`config.mk`:
```
export PLATFORM = ihp-sg13g2
export DESIGN_NAME = output_port
export DESIGN_NICKNAME = d
export VERILOG_FILES = /design/src/rtl/output_port.sv
export SDC_FILE = /design/constraint.sdc
export NUM_CORES = 1
export LEC_CHECK = 0
export ABC_AREA = 1
export BUFFER_PORTS_ARGS = -buffer_cell sg13g2_buf_2
export CELL_PAD_IN_SITES_DETAIL_PLACEMENT = 1
export CELL_PAD_IN_SITES_GLOBAL_PLACEMENT = 2
export CORE_MARGIN = 24
export CORE_UTILIZATION = 30
export CTS_CLUSTER_DIAMETER = 150
export DETAILED_ROUTE_END_ITERATION = 8
export PLACE_DENSITY = 0.73
export REMOVE_ABC_BUFFERS = 1
export SYNTH_ARGS = -nofsm -noshare
export SYNTH_HDL_FRONTEND = slang
export SYNTH_SLANG_ARGS = --single-unit
```
`constraint.sdc`:
```
create_clock -name clk -period 1.55 [get_ports clk]
set_input_delay 0.155 -clock clk [delete_from_list [all_inputs] [get_ports clk]]
set_output_delay 0.155 -clock clk [all_outputs]
set_load 0.05 [all_outputs]
```
`src/rtl/output_port.sv`:
```
// Router output-port link controller: registers crossbar flits onto the link and tracks
// per-VC downstream occupancy (IDLE/RESERVED/ACTIVE/DRAIN) plus registered on/off flow control.
package noc_params;
    localparam int VC_NUM  = 4;
    localparam int VC_SIZE = 3;
    localparam int DATA_W  = 16;

    typedef enum logic [1:0] {
        HEAD     = 2'd0,
        BODY     = 2'd1,
        TAIL     = 2'd2,
        HEADTAIL = 2'd3
    } flit_label_t;

    typedef struct packed {
        flit_label_t          flit_label;
        logic [VC_SIZE-1:0]   vc_id;
        logic [DATA_W-1:0]    data;
    } flit_t;
endpackage

module output_port
    import noc_params::*;
#(
    parameter int DRAIN_CYCLES = 2
) (
    input  logic               clk,
    input  logic               rst,
    input  flit_t              flit_i,
    input  logic               valid_i,
    input  logic [VC_NUM-1:0]  vc_reserve_i,
    input  logic [VC_NUM-1:0]  on_off_i,
    input  logic [VC_NUM-1:0]  vc_allocatable_i,
    output flit_t              data_o,
    output logic               valid_flit_o,
    output logic [VC_NUM-1:0]  vc_available_o,
    output logic [VC_NUM-1:0]  vc_ready_o,
    output logic               error_o
);
    localparam int CNT_W    = $clog2(DRAIN_CYCLES + 1);
    localparam int VC_IDX_W = $clog2(VC_NUM);
    localparam logic [VC_SIZE-1:0] VC_LIMIT = VC_SIZE'(VC_NUM);

    typedef enum logic [1:0] {IDLE, RESERVED, ACTIVE, DRAIN} vc_state_t;

    vc_state_t         r_state [VC_NUM];
    logic [CNT_W-1:0]  r_cnt   [VC_NUM];
    logic [VC_NUM-1:0] r_on_q;

    logic                w_id_ok;
    logic [VC_IDX_W-1:0] w_vc;
    logic                w_accept;
    logic                w_flit_err;
    logic                w_res_err;
    vc_state_t           w_flit_next;

    always_comb begin
        for (int v = 0; v < VC_NUM; v++) begin
            vc_ready_o[v]     = ((r_state[v] == RESERVED) || (r_state[v] == ACTIVE)) && r_on_q[v];
            vc_available_o[v] = (r_state[v] == IDLE);
        end
    end

    assign w_id_ok   = (flit_i.vc_id < VC_LIMIT);
    assign w_vc      = flit_i.vc_id[VC_IDX_W-1:0];
    // A reserve is only legal against a VC that is IDLE before this edge.
    assign w_res_err = |(vc_reserve_i & ~vc_available_o);

    always_comb begin
        w_accept    = 1'b0;
        w_flit_err  = 1'b0;
        w_flit_next = IDLE;
        if (valid_i) begin
            if (!w_id_ok || !vc_ready_o[w_vc]) begin
                w_flit_err = 1'b1;
            end else begin
                case (r_state[w_vc])
                    RESERVED: begin
                        if (flit_i.flit_label == HEAD) begin
                            w_accept    = 1'b1;
                            w_flit_next = ACTIVE;
                        end else if (flit_i.flit_label == HEADTAIL) begin
                            w_accept    = 1'b1;
                            w_flit_next = DRAIN;
                        end else begin
                            w_flit_err = 1'b1;
                        end
                    end
                    ACTIVE: begin
                        if (flit_i.flit_label == BODY) begin
                            w_accept    = 1'b1;
                            w_flit_next = ACTIVE;
                        end else if (flit_i.flit_label == TAIL) begin
                            w_accept    = 1'b1;
                            w_flit_next = DRAIN;
                        end else begin
                            w_flit_err = 1'b1;
                        end
                    end
                    default: w_flit_err = 1'b1;
                endcase
            end
        end
    end

    always_ff @(posedge clk or posedge rst) begin
        if (rst) begin
            for (int v = 0; v < VC_NUM; v++) begin
                r_state[v] <= IDLE;
                r_cnt[v]   <= '0;
            end
            r_on_q       <= '0;
            data_o       <= '0;
            valid_flit_o <= 1'b0;
            error_o      <= 1'b0;
        end else begin
            r_on_q       <= on_off_i;
            valid_flit_o <= w_accept;
            if (w_accept) begin
                data_o <= flit_i;
            end
            if (w_flit_err || w_res_err) begin
                error_o <= 1'b1;
            end
            for (int v = 0; v < VC_NUM; v++) begin
                case (r_state[v])
                    IDLE: begin
                        if (vc_reserve_i[v]) begin
                            r_state[v] <= RESERVED;
                        end
                    end
                    RESERVED, ACTIVE: begin
                        if (w_accept && (w_vc == VC_IDX_W'(v))) begin
                            r_state[v] <= w_flit_next;
                            if (w_flit_next == DRAIN) begin
                                r_cnt[v] <= CNT_W'(DRAIN_CYCLES);
                            end
                        end
                    end
                    default: begin
                        // Hold off until the downstream allocatable bit is no longer stale.
                        if (r_cnt[v] != '0) begin
                            r_cnt[v] <= r_cnt[v] - 1'b1;
                        end else if (vc_allocatable_i[v]) begin
                            r_state[v] <= IDLE;
                        end
                    end
                endcase
            end
        end
    end
endmodule

```
### Word-level counts from Yosys, hierarchy flattened

Cells that the tools add are included.
W data, S select, Z words.

| operators by class | value |
|---|---|
| $add $sub $neg | 4 |
| magnitude comparators | 3 |
| equal/unequal tests | 33 |
| muxes and demuxes | 59 |
| bitwise operators | 7 |
| reduce and logical (&&, ||, !) cells | 47 |

Operators with widths:

| kind | number |
|---|---|
| $mux W2 | 33 |
| $pmux W2 S2 | 9 |
| $reduce_and A4 Y1 | 8 |
| $ne A2 B2 Y1 const B | 12 |
| $eq A2 B2 Y1 const B | 10 |
| $reduce_bool A2 Y1 | 8 |
| $eq A2 B1 Y1 const B | 7 |
| $mux W1 | 13 |
| $logic_not A2 Y1 | 6 |
| $ne A3 B2 Y1 const B | 4 |
| $reduce_bool A3 Y1 | 4 |
| $logic_and A1 B1 Y1 | 8 |
| $reduce_or A2 Y1 | 4 |
| $sub A2 B1 Y2 const B | 4 |
| $logic_or A1 B1 Y1 | 6 |
| $and A4 B4 Y4 | 1 |
| $bmux W2 S2 | 1 |
| $not A1 Y1 | 4 |
| $not A4 Y4 | 1 |
| $pmux W1 S2 | 2 |
| $reduce_or A4 Y1 | 1 |
| $ge A3 B3 Y1 const B | 1 |
| $lt A2 B3 Y1 const B | 1 |
| $lt A3 B3 Y1 const B | 1 |
| other kinds (3) | 4 |

| storage, ports and cells | value |
|---|---|
| bits in registers | 43 |
| output and inout port bits | 31 |
| word-level logic and storage cells | 167 |

### Depth between registers and ports, before layout

Gate-level depths: netlist of run 1.

| logic depth | value |
|---|---|
| word-level depth | 13 |
| mapped depth | 15 |

### Least setup slack after synthesis of run 1

OpenSTA, ideal clock, no wires.

| timing path | value |
|---|---|
| path kind | reg-to-reg |
| from | register r_state[4] in the netlist's numbering |
| to | register data_o[6] in the netlist's numbering |
| setup time | 123 ps |
| data arrival time | 1440 ps |
| required time | 1427 ps |
| setup slack | -14 ps |
| cell stages (with the launch flop) | 10 |
| buffers on the path | 1 |
| period minus slack after synthesis | 1564 ps |
| path through | dfrbpq_1 > nor2_1 > nor2_2 > nand3_1 > nand2_1 > nor2_1 > nor3_2 > nand2_2 > buf_2 > mux2_1 |

| between the ends | value |
|---|---|
| longest elaborated chain between the ends | 9 |
| elaborated cells on any way between the ends | 16 |
| those cells by class | eq/ne (4); mux (8); reduce/logical (4) |

RTL lines:

| what | line | text |
|---|---|---|
| start, declared | 46 | `vc_state_t r_state [VC_NUM];` |
| start signal, assigned by index | 134 | `r_state[v] <= w_flit_next;` |
| branches (longest 7 deep; another with $bmux W2 S2) | -- |  |
| $mux W1 * | 74 | `if (!w_id_ok \|\| !vc_ready_o[w_vc]) begin` |
| $mux W1 * | 73 | `if (valid_i) begin` |
| end signal, assigned | 120 | `data_o <= flit_i;` |
| end, declared | 34 | `output flit_t data_o,` |

Every way passes the cells marked *. The select of a mux whose other input is x is not followed.
A chain may end at the register's enable or synchronous reset.

### Worst setup path after layout of run 1

| timing path | value |
|---|---|
| from | register r_state[3] in the netlist's numbering |
| to | register data_o[19] in the netlist's numbering |

Same word-level chain as after synthesis.

==> results of run 1 <==
[repair_timing]
item | CTS | global route
hold buffers | 4 | 0
setup buffers | 0 | 5
gates resized for setup | 0 | 6
endpoints found under the hold margin | 4 | 0
setup endpoints to repair | 0 | 26
[where the power goes]
group / total (mW) / switching [mW] / internal, mW
Clock: 0.492 / 0.268 / 0.223
Combinational: 1.58 / 1.05 / 0.529
Sequential: 2.14 / 0.145 / 2.00
Total: 4.22 / 1.46 / 2.75
[logic make-up (layout without fill, tap and decap cells)]
family                 after synthesis  after routing  synth area share
AO/OA/AOI/OAI                       25             25           0.06062
flip-flops                          43             43            0.5336
buffers and inverters               33            144           0.05009
multiplexers                        17             17           0.07813
XOR/XNOR                             2              2          0.007353
AND/OR/NAND/NOR                    130            130            0.2702
[cell usage after synthesis, drive strengths merged]
cell type and count:
a21o 1, a22oi 5, inv 31, nor3 2, or4 1, and2 4
a21oi 5, nand3b 1, mux2 17, nand2b 4, nand2 67, buf 2
nor2b 3, dfrbpq 43, nand3 24, o21ai 14, xor2 2, nor2 24
[area by class of cell]
type                       count  area share
sequential                    43      0.4238
multi-input combinational    174      0.3303
timing repair buffer          99      0.1790
inverter                      31     0.03529
clock buffer                   9     0.02619
clock inverter                 5    0.005457
[flip-flops by register name (all words and copies together), names as in the netlist]
| register | flops |
|---|---|
| data_o | 21 |
| error_o | 1 |
| r_cnt | 8 |
| r_on_q | 4 |
| r_state | 8 |
| valid_flit_o | 1 |
[metrics by stage]
step / setup WS (ns) / util / instances
3_3_place_gp: 0.07105 / 0.3750 / 338
4_1_cts: 0.08430 / 0.3927 / 356
6_report: 0.1407 / 0.3966 / 361
5_1_grt: 0.006917 / 0.3966 / 361
2_1_floorplan: -0.1165 / - / 248
3_5_place_dp: 0.05805 / 0.3750 / 338
[path summary, 6_finish.rpt]
path	endpoint	depth (start not counted)	start	slack [ns]
worst min-delay path	data_o[5]$_DFFE_PP0P_	2	flit_i[5]	0.12
worst max register to register	data_o[19]$_DFFE_PP0P_	11	r_state[3]$_DFFE_PP0P_	0.14
worst max-delay path	data_o[19]$_DFFE_PP0P_	11	r_state[3]$_DFFE_PP0P_	0.14
max in group asynchronous	data_o[10]$_DFFE_PP0P_	4	rst	0.83
min in group asynchronous	data_o[8]$_DFFE_PP0P_	2	rst	0.29
worst min register to register	data_o[18]$_DFFE_PP0P_	1	data_o[18]$_DFFE_PP0P_	0.28
[routing by layer]
metal / track usage / vias to the layer above
Metal1: - / 1059
Metal2: 0.1120 / 864
Metal3: 0.08675 / 8
Metal4: 0 / 0
Metal5: 0 / -
[worst max-delay path, stage by stage, from the launching register on]
cell      delay, ns
dfrbpq_2       0.21
buf_1          0.08
nand3_1        0.05
o21ai_1        0.06
nor2_1         0.13
inv_1          0.07
nand3_1        0.05
nand2_1        0.12
nand2_2        0.10
buf_4          0.14
buf_1          0.11
mux2_1         0.17
==> out/qor.csv, run 1 <==
stage,metric,value,unit
routing,num_vias,1931,
final_layout,antennaDiodeCount,0,
final_layout,final_area,4988,sq um
synthesis,synth.top_cell.area_share,0.5336,
floorplanning,die_w,162.7,um
clocking,clkSinkCount,43,
sta,setup_tns,0,ns
synthesis,yosysUniqueCellTypes,23,
final_layout,seqCellArea,2114,sq um
sta,maxSlewViolCount,0,
clocking,cts.path.max_buffers,2,
power_and_ir_drop,ir_worst_vdd,7.778,mV
floorplanning,io_pins,67,
floorplanning,fp.dieArea,26480,sq um
sta,drv_fanout,0,
routing,drtAntennaViolNets,0,
routing,viasPerCell,5.349,
synthesis,yosys_warnings,1,
job,max_cap_violations,0,
synthesis,synth_cells,250,
setup_path,crit_path_end_kind,flip-flop,
placed_design,place_area,4716,sq um
routing,drt-initial-drc-count,70,
synthesis,synth_area_leader_cell,dfrbpq_1,
routing,wl_metal2,4558,um
sta,period_share,0.9092,
synthesis,ys_seq_area_frac,0.5336,
final_layout,mostFrequentLayoutCells,"buf_2 (68), nand2_1 (59), dfrbpq_1 (39), inv_1 (34), buf_1 (25)",
routing,remaining_drc_errors,0,
final_layout,layout_commonest_cell,buf_2,
synthesis,syn_avg_cell_area,15.79,sq um
power_and_ir_drop,total_power,4.217,mW
floorplanning,start_util,0.3140,
clocking,htree_levels,3,
global_route,grt_first_pass_wirelength,14280,um
sta,tightest_slew,0.2322,ns
final_layout,fill_cells,925,
placed_design,finalWeightedCongestion,0.5528,
worst_hold_path,hold_path.class,input port to flip-flop,
placed_design,portBuffers,66,
clocking,cts_tree,done,
floorplanning,core,12580,sq um
setup_path,crit_arrival,1.52,ns
run_status,status,"finished, final reports clean",
final_layout,drive_above_1_share,0.2687,
routing,drt-pass1-iter-count,5,
clocking,cts_made_buffers,9,
global_route,antenna_found_initial,0,
synthesis,synth.area.top_cells,"dfrbpq_1 (53%), nand2_1 (11%), mux2_1 (7.8%), nand3_1 (5.5%), inv_1 (4.1%)",
routing,routed.top_layer,Metal4,
setup_path,crit_fanout,7,
floorplanning,rows,29,
synthesis,synth_area,3948,sq um
clocking,clkTransAtPathRegs,0.05,ns
sta,whs,0.1161,ns
sta,layout_min_cycle_time,1.409,ns
global_route,grt_pass1_vias,2186,
setup_path,startpoint_type,flip-flop,
power_and_ir_drop,p_leak,463.2,nW
sta,rsz0062_at_grt,false,
final_layout,fin_nets,394,
sta,hold_viol_final,0,
power_and_ir_drop,powerDensity,845.5,nW/um^2
final_layout,multi_input_area,1647,sq um
final_layout,area_growth,26.33,%
clocking,cts_root_buf,buf_4,
setup_path,path_class,flip-flop to flip-flop,
global_route,grt-ovfl-total,0,
setup_path,critPathRequiredTime,1.66,ns
synthesis,ys_seq_elements,43,
sta,fmax,0.7096,GHz
clocking,clock_latency,0.23,ns
sta,skew,0.006520,ns
sta,relSlewSlack,0.9074,
floorplanning,taps,0,
floorplanning,die_h,162.7,um
routing,wl_metal4,72,um
routing,routed_wl,9210,um
routing,wl_per_cell,25.51,um
global_route,grt_max_degree,9,
routing,metal3_wirelength,4578,um
placed_design,dp_hpwl,7679,um
global_route,track_usage,0.04908,
sta,finalSetupViolCount,0,
No activity file was read; power rests on OpenSTA's default activity.
==> inputs of run 2 (changes only) <==
ABC_AREA = not set   (was 1)
HOLD_SLACK_MARGIN = 0.1   (was not set)
PLACE_DENSITY = 0.7   (was 0.73)
==> run 2 against run 1 <==
Area after synthesis rose by 2.8%. Global-route usage fell by 0.26 points. Via count fell by 5.1%. Sequential cell count did not move. Count of clock-buffer cells in the layout did not move. Largest cell class unchanged. Critical path type unchanged. Sequential power fell by 5%. Critical endpoint is now r_state[0]$_DFFE_PP0P_. Combinational power fell by 16%. Utilization rose by 0.062 points. Register-to-register slack got worse by 0.02 ns. Clock skew fell by 0.00090 ns. Cell area rose by 4.9%. Synthesized cell count fell by 14%.
==> out/qor.csv, run 2 <==
stage,metric,value,unit
global_route,grt_max_degree,9,
global_route,grt_pass1_vias,2055,
routing,routed_wl,9230,um
clocking,cts_root_buf,buf_4,
worst_hold_path,hold_path_startpoint,valid_i,
routing,drt-pass1-iter-count,4,
global_route,antenna_found_initial,0,
synthesis,synth_common_cells,"dfrbpq_1 (43), mux2_1 (21), nand2b_1 (16), nor2_1 (16), nand2_1 (15)",
sta,drv_fanout,0,
floorplanning,taps,0,
synthesis,yosysMostFrequentCell,dfrbpq_1,
setup_path,slowest_delay,0.22,ns
floorplanning,rows,30,
routing,remaining_drc_errors,0,
setup_path,crit_path_end_kind,flip-flop,
placed_design,finalWeightedCongestion,0.5144,
sta,tightest_slew,0.2226,ns
setup_path,path_class,flip-flop to flip-flop,
floorplanning,fp.dieArea,27010,sq um
floorplanning,die_h,164.3,um
final_layout,largest_register_ffs,21,
setup_path,critPathRequiredTime,1.66,ns
synthesis,yosys.area_share.simple,0.2096,
synthesis,yosys_warnings,1,
floorplanning,core,13170,sq um
synthesis,synth.top_cell.area_share,0.5188,
power_and_ir_drop,p_leak,501.1,nW
sta,period_share,0.9226,
power_and_ir_drop,powerDensity,730.3,nW/um^2
routing,wl_per_cell,28.05,um
synthesis,synth_comb_area_leader,simple AND/OR/NAND/NOR gates,
run_status,status,"finished, final reports clean",
setup_path,regToRegSetupSlack,0.12,ns
routing,viasPerCell,5.568,
global_route,grt-ovfl-total,0,
synthesis,synth_cells,214,
sta,layout_min_cycle_time,1.430,ns
final_layout,largest_registers,"data_o x21, r_cnt x8, r_state x8",
sta,maxSlewViolCount,0,
floorplanning,start_util,0.3083,
final_layout,mostFrequentLayoutCells,"buf_2 (71), dfrbpq_1 (40), mux2_1 (21), dlygate4sd3_1 (20), inv_1 (17)",
synthesis,synth_mux_area_frac,0.1220,
sta,fmax,0.6993,GHz
worst_hold_path,hold_path.class,input port to flip-flop,
placed_design,dp_hpwl,7265,um
synthesis,syn_avg_cell_area,18.97,sq um
placed_design,portBuffers,66,
synthesis,synth-compound-area-share,0.06923,
synthesis,synth_xor_area_frac,0.01787,
clocking,htree_levels,3,
floorplanning,io_pins,67,
clocking,cts.path.max_buffers,2,
setup_path,rr_startpoint,r_state[5]$_DFFE_PP0P_,
floorplanning,die_w,164.3,um
clocking,clkSinkCount,43,
job,max_cap_violations,0,
synthesis,synth_area,4061,sq um
synthesis,synth.area.top_cells,"dfrbpq_1 (52%), mux2_1 (9.4%), nand2b_1 (3.6%), buf_8 (3.5%), nor2_1 (2.9%)",
sta,skew,0.005623,ns
sta,relSlewSlack,0.9112,
clocking,cts_made_buffers,9,
routing,drtAntennaViolNets,0,
setup_path,startpoint_type,flip-flop,
setup_path,critPathSlowestCell,nor4_2,
clocking,clock_latency,0.23,ns
sta,rsz0062_at_grt,false,
global_route,grt_first_pass_wirelength,13640,um
sta,setup_tns,0,ns
clocking,cts_tree,done,
setup_path,crit_arrival,1.54,ns
synthesis,synth_area_leader_cell,dfrbpq_1,
routing,drt-initial-drc-count,90,
clocking,cts_setup_buffers,0,
final_layout,area_growth,28.87,%
global_route,track_usage,0.04648,
final_layout,regMostFlops,data_o,
final_layout,fin_nets,362,
final_layout,final_core_util,0.3972,
sta,hold_viol_final,0,
power_and_ir_drop,ir_worst_vdd,8.147,mV
final_layout,layout_commonest_cell,buf_2,
sta,finalSetupViolCount,0,
synthesis,synth_ff_type,dfrbpq_1,
synthesis,yosysUniqueCellTypes,31,
synthesis,ys_seq_area_frac,0.5188,
setup_path,setup.worst_path.start,r_state[5]$_DFFE_PP0P_,
final_layout,antennaDiodeCount,0,
synthesis,ys_seq_elements,43,
clocking,clkTransAtPathRegs,0.05,ns
setup_path,cp_cell_sequence,nand2b_1 > mux4_1 > mux2_1 > nor4_2 > buf_2 > and2_1 > mux4_1,
setup_path,crit_fanout,6,
setup_path,cp_common_cell,mux4_1,
routing,num_vias,1832,
final_layout,drive_above_1_share,0.2948,
-- run 2: changes by cell type in the layout (fill, tap and decap cells not counted), sizes merged, moves of 4 or more --
cell         before  now
nand2            67   17
inv              36   17
dlygate4sd3       4   20
nand3            24    9
nand2b            4   17
nor2             24   17
nand4             0    6
and2              4    9
a21oi             5    9
buf             104  100
mux2             17   21
-- run 2: area by class of cell --
type                    count  area [sq um]
inverters                  12         65.32
repair buffers            111          1198
clock buffers               9         130.6
clock inverters             5         27.22
fillers                   917          7940
multi-input cells         149          1700
flip-flops and latches     43          2112
-- run 2: critical path: cells and delay by family, from the launching register on --
family | cells | cell delay [ns]
AND/OR/NAND/NOR | 3 | 0.45
buffers and inverters | 1 | 0.17
flip-flops | 1 | 0.21
multiplexers | 3 | 0.50
-- run 2: stage by stage --
step	setup WS (ns)	instances	total power, mW	area [sq um]	hold WS (ns)
6_report	0.1200	329	3.822	5233	0.1267
2_1_floorplan	-0.2688	204	2.906	3872	0.1872
3_5_place_dp	-0.08823	295	3.347	4725	0.2469
3_3_place_gp	-0.03509	295	3.333	4725	0.2471
5_1_grt	0.01357	329	4.022	5233	0.1092
4_1_cts	0.009953	316	3.841	4999	0.1002
-- run 2: routing by layer --
metal   global-route usage  wire length, um  vias to the layer above
Metal1                   -                -                      999
Metal4                   0               56                        0
Metal3             0.08554             4608                        8
Metal2              0.1018             4565                      825
Metal5                   0                0                        -
-- run 2: final timing paths --
check / depth (start not counted) / end
setup / recovery: 7 / r_state[0]$_DFFE_PP0P_
hold / removal: 3 / error_o$_DFFE_PP0P_
setup reg to reg: 7 / r_state[0]$_DFFE_PP0P_
hold reg to reg: 1 / data_o[18]$_DFFE_PP0P_
max in group asynchronous: 4 / r_state[6]$_DFFE_PP0P_
min in group asynchronous: 2 / data_o[1]$_DFFE_PP0P_
-- run 2: timing repair --
action                                  4_1_cts  5_1_grt
gates resized for setup                       1        6
endpoints found under the hold margin         7       13
endpoints found under the setup margin        1        5
pin swaps                                     0        1
gates cloned                                  0        0
hold buffers                                  7       13
-- run 2: kinds of logic (layout without fill, tap and decap cells) --
| logic type | count (synthesis) | in the layout |
|---|---|---|
| DFF | 43 | 43 |
| xor gates and xnor gates | 5 | 5 |
| muxes | 24 | 24 |
| AOI/OAI and AO/OA | 28 | 28 |
| buffers and inverters | 22 | 137 |
| and+or+nand+nor | 92 | 92 |
-- run 2: power by group --
part / switching [mW] / internal [mW]
Clock: 0.257 / 0.223
Combinational: 0.820 / 0.496
Sequential: 0.128 / 1.90
Total: 1.20 / 2.62
==> inputs of run 3 (changes only) <==
CORE_ASPECT_RATIO = 2   (was not set)
==> run 3 against run 2 <==
Sequential cell count is the same. Critical path type unchanged. Routed wire length decreased by 1.8%. Count of clock-buffer cells in the layout unchanged. Die area rose by 2.5%. Critical path depth is the same. Via count down 4.2%.
==> out/qor.csv, run 3 (synthesis results as in run 2) <==
stage,metric,value,unit
worst_hold_path,hold_depth,2,
floorplanning,io_pins,67,
routing,drtAntennaViolNets,0,
final_layout,area_growth,23.19,%
sta,maxSlewViolCount,0,
routing,drt-initial-drc-count,109,
sta,skew,0.003616,ns
power_and_ir_drop,powerDensity,806.3,nW/um^2
clocking,cts_setup_buffers,0,
setup_path,critPathSlowestCell,dfrbpq_1,
clocking,clkSinkCount,43,
sta,drv_fanout,0,
routing,num_vias,1755,
setup_path,r2r_end,r_state[0]$_DFFE_PP0P_,
routing,viasPerCell,5.625,
routing,drt-pass1-iter-count,4,
placed_design,finalWeightedCongestion,0.5346,
setup_path,rr_startpoint,r_state[3]$_DFFE_PP0P_,
placed_design,dp_hpwl,7630,um
job,max_cap_violations,0,
placed_design,dp.cells,294,
final_layout,regMostFlops,data_o,
sta,setup_tns,0,ns
placed_design,portBuffers,66,
sta,fmax,0.6850,GHz
floorplanning,fp.dieArea,27690,sq um
clocking,clkTransAtPathRegs,0.03,ns
setup_path,critPathRequiredTime,1.61,ns
sta,rsz0062_at_grt,false,
floorplanning,die_w,130.3,um
global_route,track_usage,0.04655,
floorplanning,taps,0,
clocking,htree_levels,3,
final_layout,largest_registers,"data_o x21, r_cnt x8, r_state x8",
power_and_ir_drop,total_power,4.034,mW
clocking,cts.path.max_buffers,2,
sta,finalSetupViolCount,0,
sta,layout_min_cycle_time,1.460,ns
clocking,cts_made_buffers,9,
floorplanning,rows,42,
routing,wl_per_cell,29.06,um
final_layout,multi_input_area,1700,sq um
clocking,cts_root_buf,buf_8,
sta,relSlewSlack,0.9114,
global_route,grt-ovfl-total,0,
final_layout,antennaDiodeCount,0,
final_layout,mostFrequentLayoutCells,"buf_2 (69), dfrbpq_1 (43), mux2_1 (21), inv_1 (17), buf_1 (17)",
setup_path,crit_path_end_kind,flip-flop,
final_layout,final_core_util,0.3839,
final_layout,layout_commonest_cell,buf_2,
global_route,grt_first_pass_wirelength,13660,um
setup_path,startpoint_type,flip-flop,
clocking,cts_tree,done,
routing,remaining_drc_errors,0,
placed_design,pre_cts_ws,0.01567,ns
setup_path,crit_fanout,7,
setup_path,rr_worst_depth,7,
sta,period_share,0.9419,
sta,tightest_slew,0.2222,ns
final_layout,fill_cells,930,
floorplanning,start_util,0.3116,
floorplanning,core,13030,sq um
routing,routed_wl,9067,um
run_status,status,"finished, final reports clean",
sta,hold_viol_final,0,
clocking,clock_latency,0.18,ns
global_route,antenna_found_initial,0,
worst_hold_path,hold_path_startpoint,flit_i[3],
power_and_ir_drop,p_leak,504.3,nW
floorplanning,die_h,212.5,um
sta,fin_ws,0.09007,ns
setup_path,path_class,flip-flop to flip-flop,
final_layout,fin_nets,345,
setup_path,crit_arrival,1.52,ns
global_route,grt_pass1_vias,1933,
final_layout,largest_register_ffs,21,
setup_path,cp_cell_sequence,xor2_1 > nand3_1 > and4_2 > nor4_2 > buf_4 > and2_1 > mux4_1,
setup_path,regToRegSetupSlack,0.09,ns
final_layout,final_cells,312,
worst_hold_path,hold_path.class,input port to flip-flop,
worst_hold_path,hold_end,data_o[3]$_DFFE_PP0P_,
final_layout,seqCellArea,2107,sq um
global_route,grt_max_degree,9,
power_and_ir_drop,ir_worst_vdd,4.876,mV
setup_path,slowest_delay,0.25,ns
final_layout,drive_above_1_share,0.2917,
-- run 3: cell type report --
cell class | count | area share
Clock buffer | 9 | 0.04244
Clock inverter | 5 | 0.005441
Inverter | 12 | 0.01306
Multi-Input combinational cell | 149 | 0.3399
Sequential cell | 43 | 0.4211
Timing Repair Buffer | 94 | 0.1781
-- run 3: where the power goes --
part | internal (mW) | switching, mW
combinational | 0.469 | 0.822
clock | 0.436 | 0.285
sequential | 1.90 | 0.120
-- run 3: critical path, delay by kind of cell, from the launching register on --
| kind | cells | cell delay [ns] |
|---|---|---|
| multiplexers | 1 | 0.16 |
| AND/OR/NAND/NOR | 4 | 0.61 |
| flip-flops | 1 | 0.25 |
| XOR/XNOR | 1 | 0.15 |
| buffers and inverters | 1 | 0.17 |
-- run 3: per-layer routing --
layer,track usage,routed length (um),up-vias
Metal4,0,39,0
Metal3,0.06735,3907,10
Metal5,0,0,-
Metal2,0.1261,5119,780
Metal1,-,-,965
-- run 3: worst max-delay path by stage --
stage                              to  slack, ns                    from  cells past startpoint
6_report       r_state[0]$_DFFE_PP0P_       0.09  r_state[3]$_DFFE_PP0P_                      7
4_1_cts         data_o[0]$_DFFE_PP0P_       0.06  r_state[3]$_DFFE_PP0P_                      7
3_5_place_dp   r_state[2]$_DFFE_PP0P_       0.02              flit_i[17]                      8
3_3_place_gp   r_state[2]$_DFFE_PP0P_     -0.008              flit_i[17]                      8
2_1_floorplan  r_state[4]$_DFFE_PP0P_      -0.27  r_state[5]$_DFFE_PP0P_                      6
5_1_grt         data_o[0]$_DFFE_PP0P_      0.001  r_state[3]$_DFFE_PP0P_                      7
-- run 3: metrics by stage --
stage,hold slack [ns],cell area (sq um)
floorplan,0.1872,3872
detailed placement,0.2465,4685
global route,0.1450,5002
finish,0.1689,5002
CTS,0.1504,4990
global placement,0.2463,4685
-- run 3: repair_timing --
item	CTS	global route
gates resized for setup	0	3
endpoints found under the hold margin	4	0
endpoints found under the setup margin	0	12
hold buffers	4	0
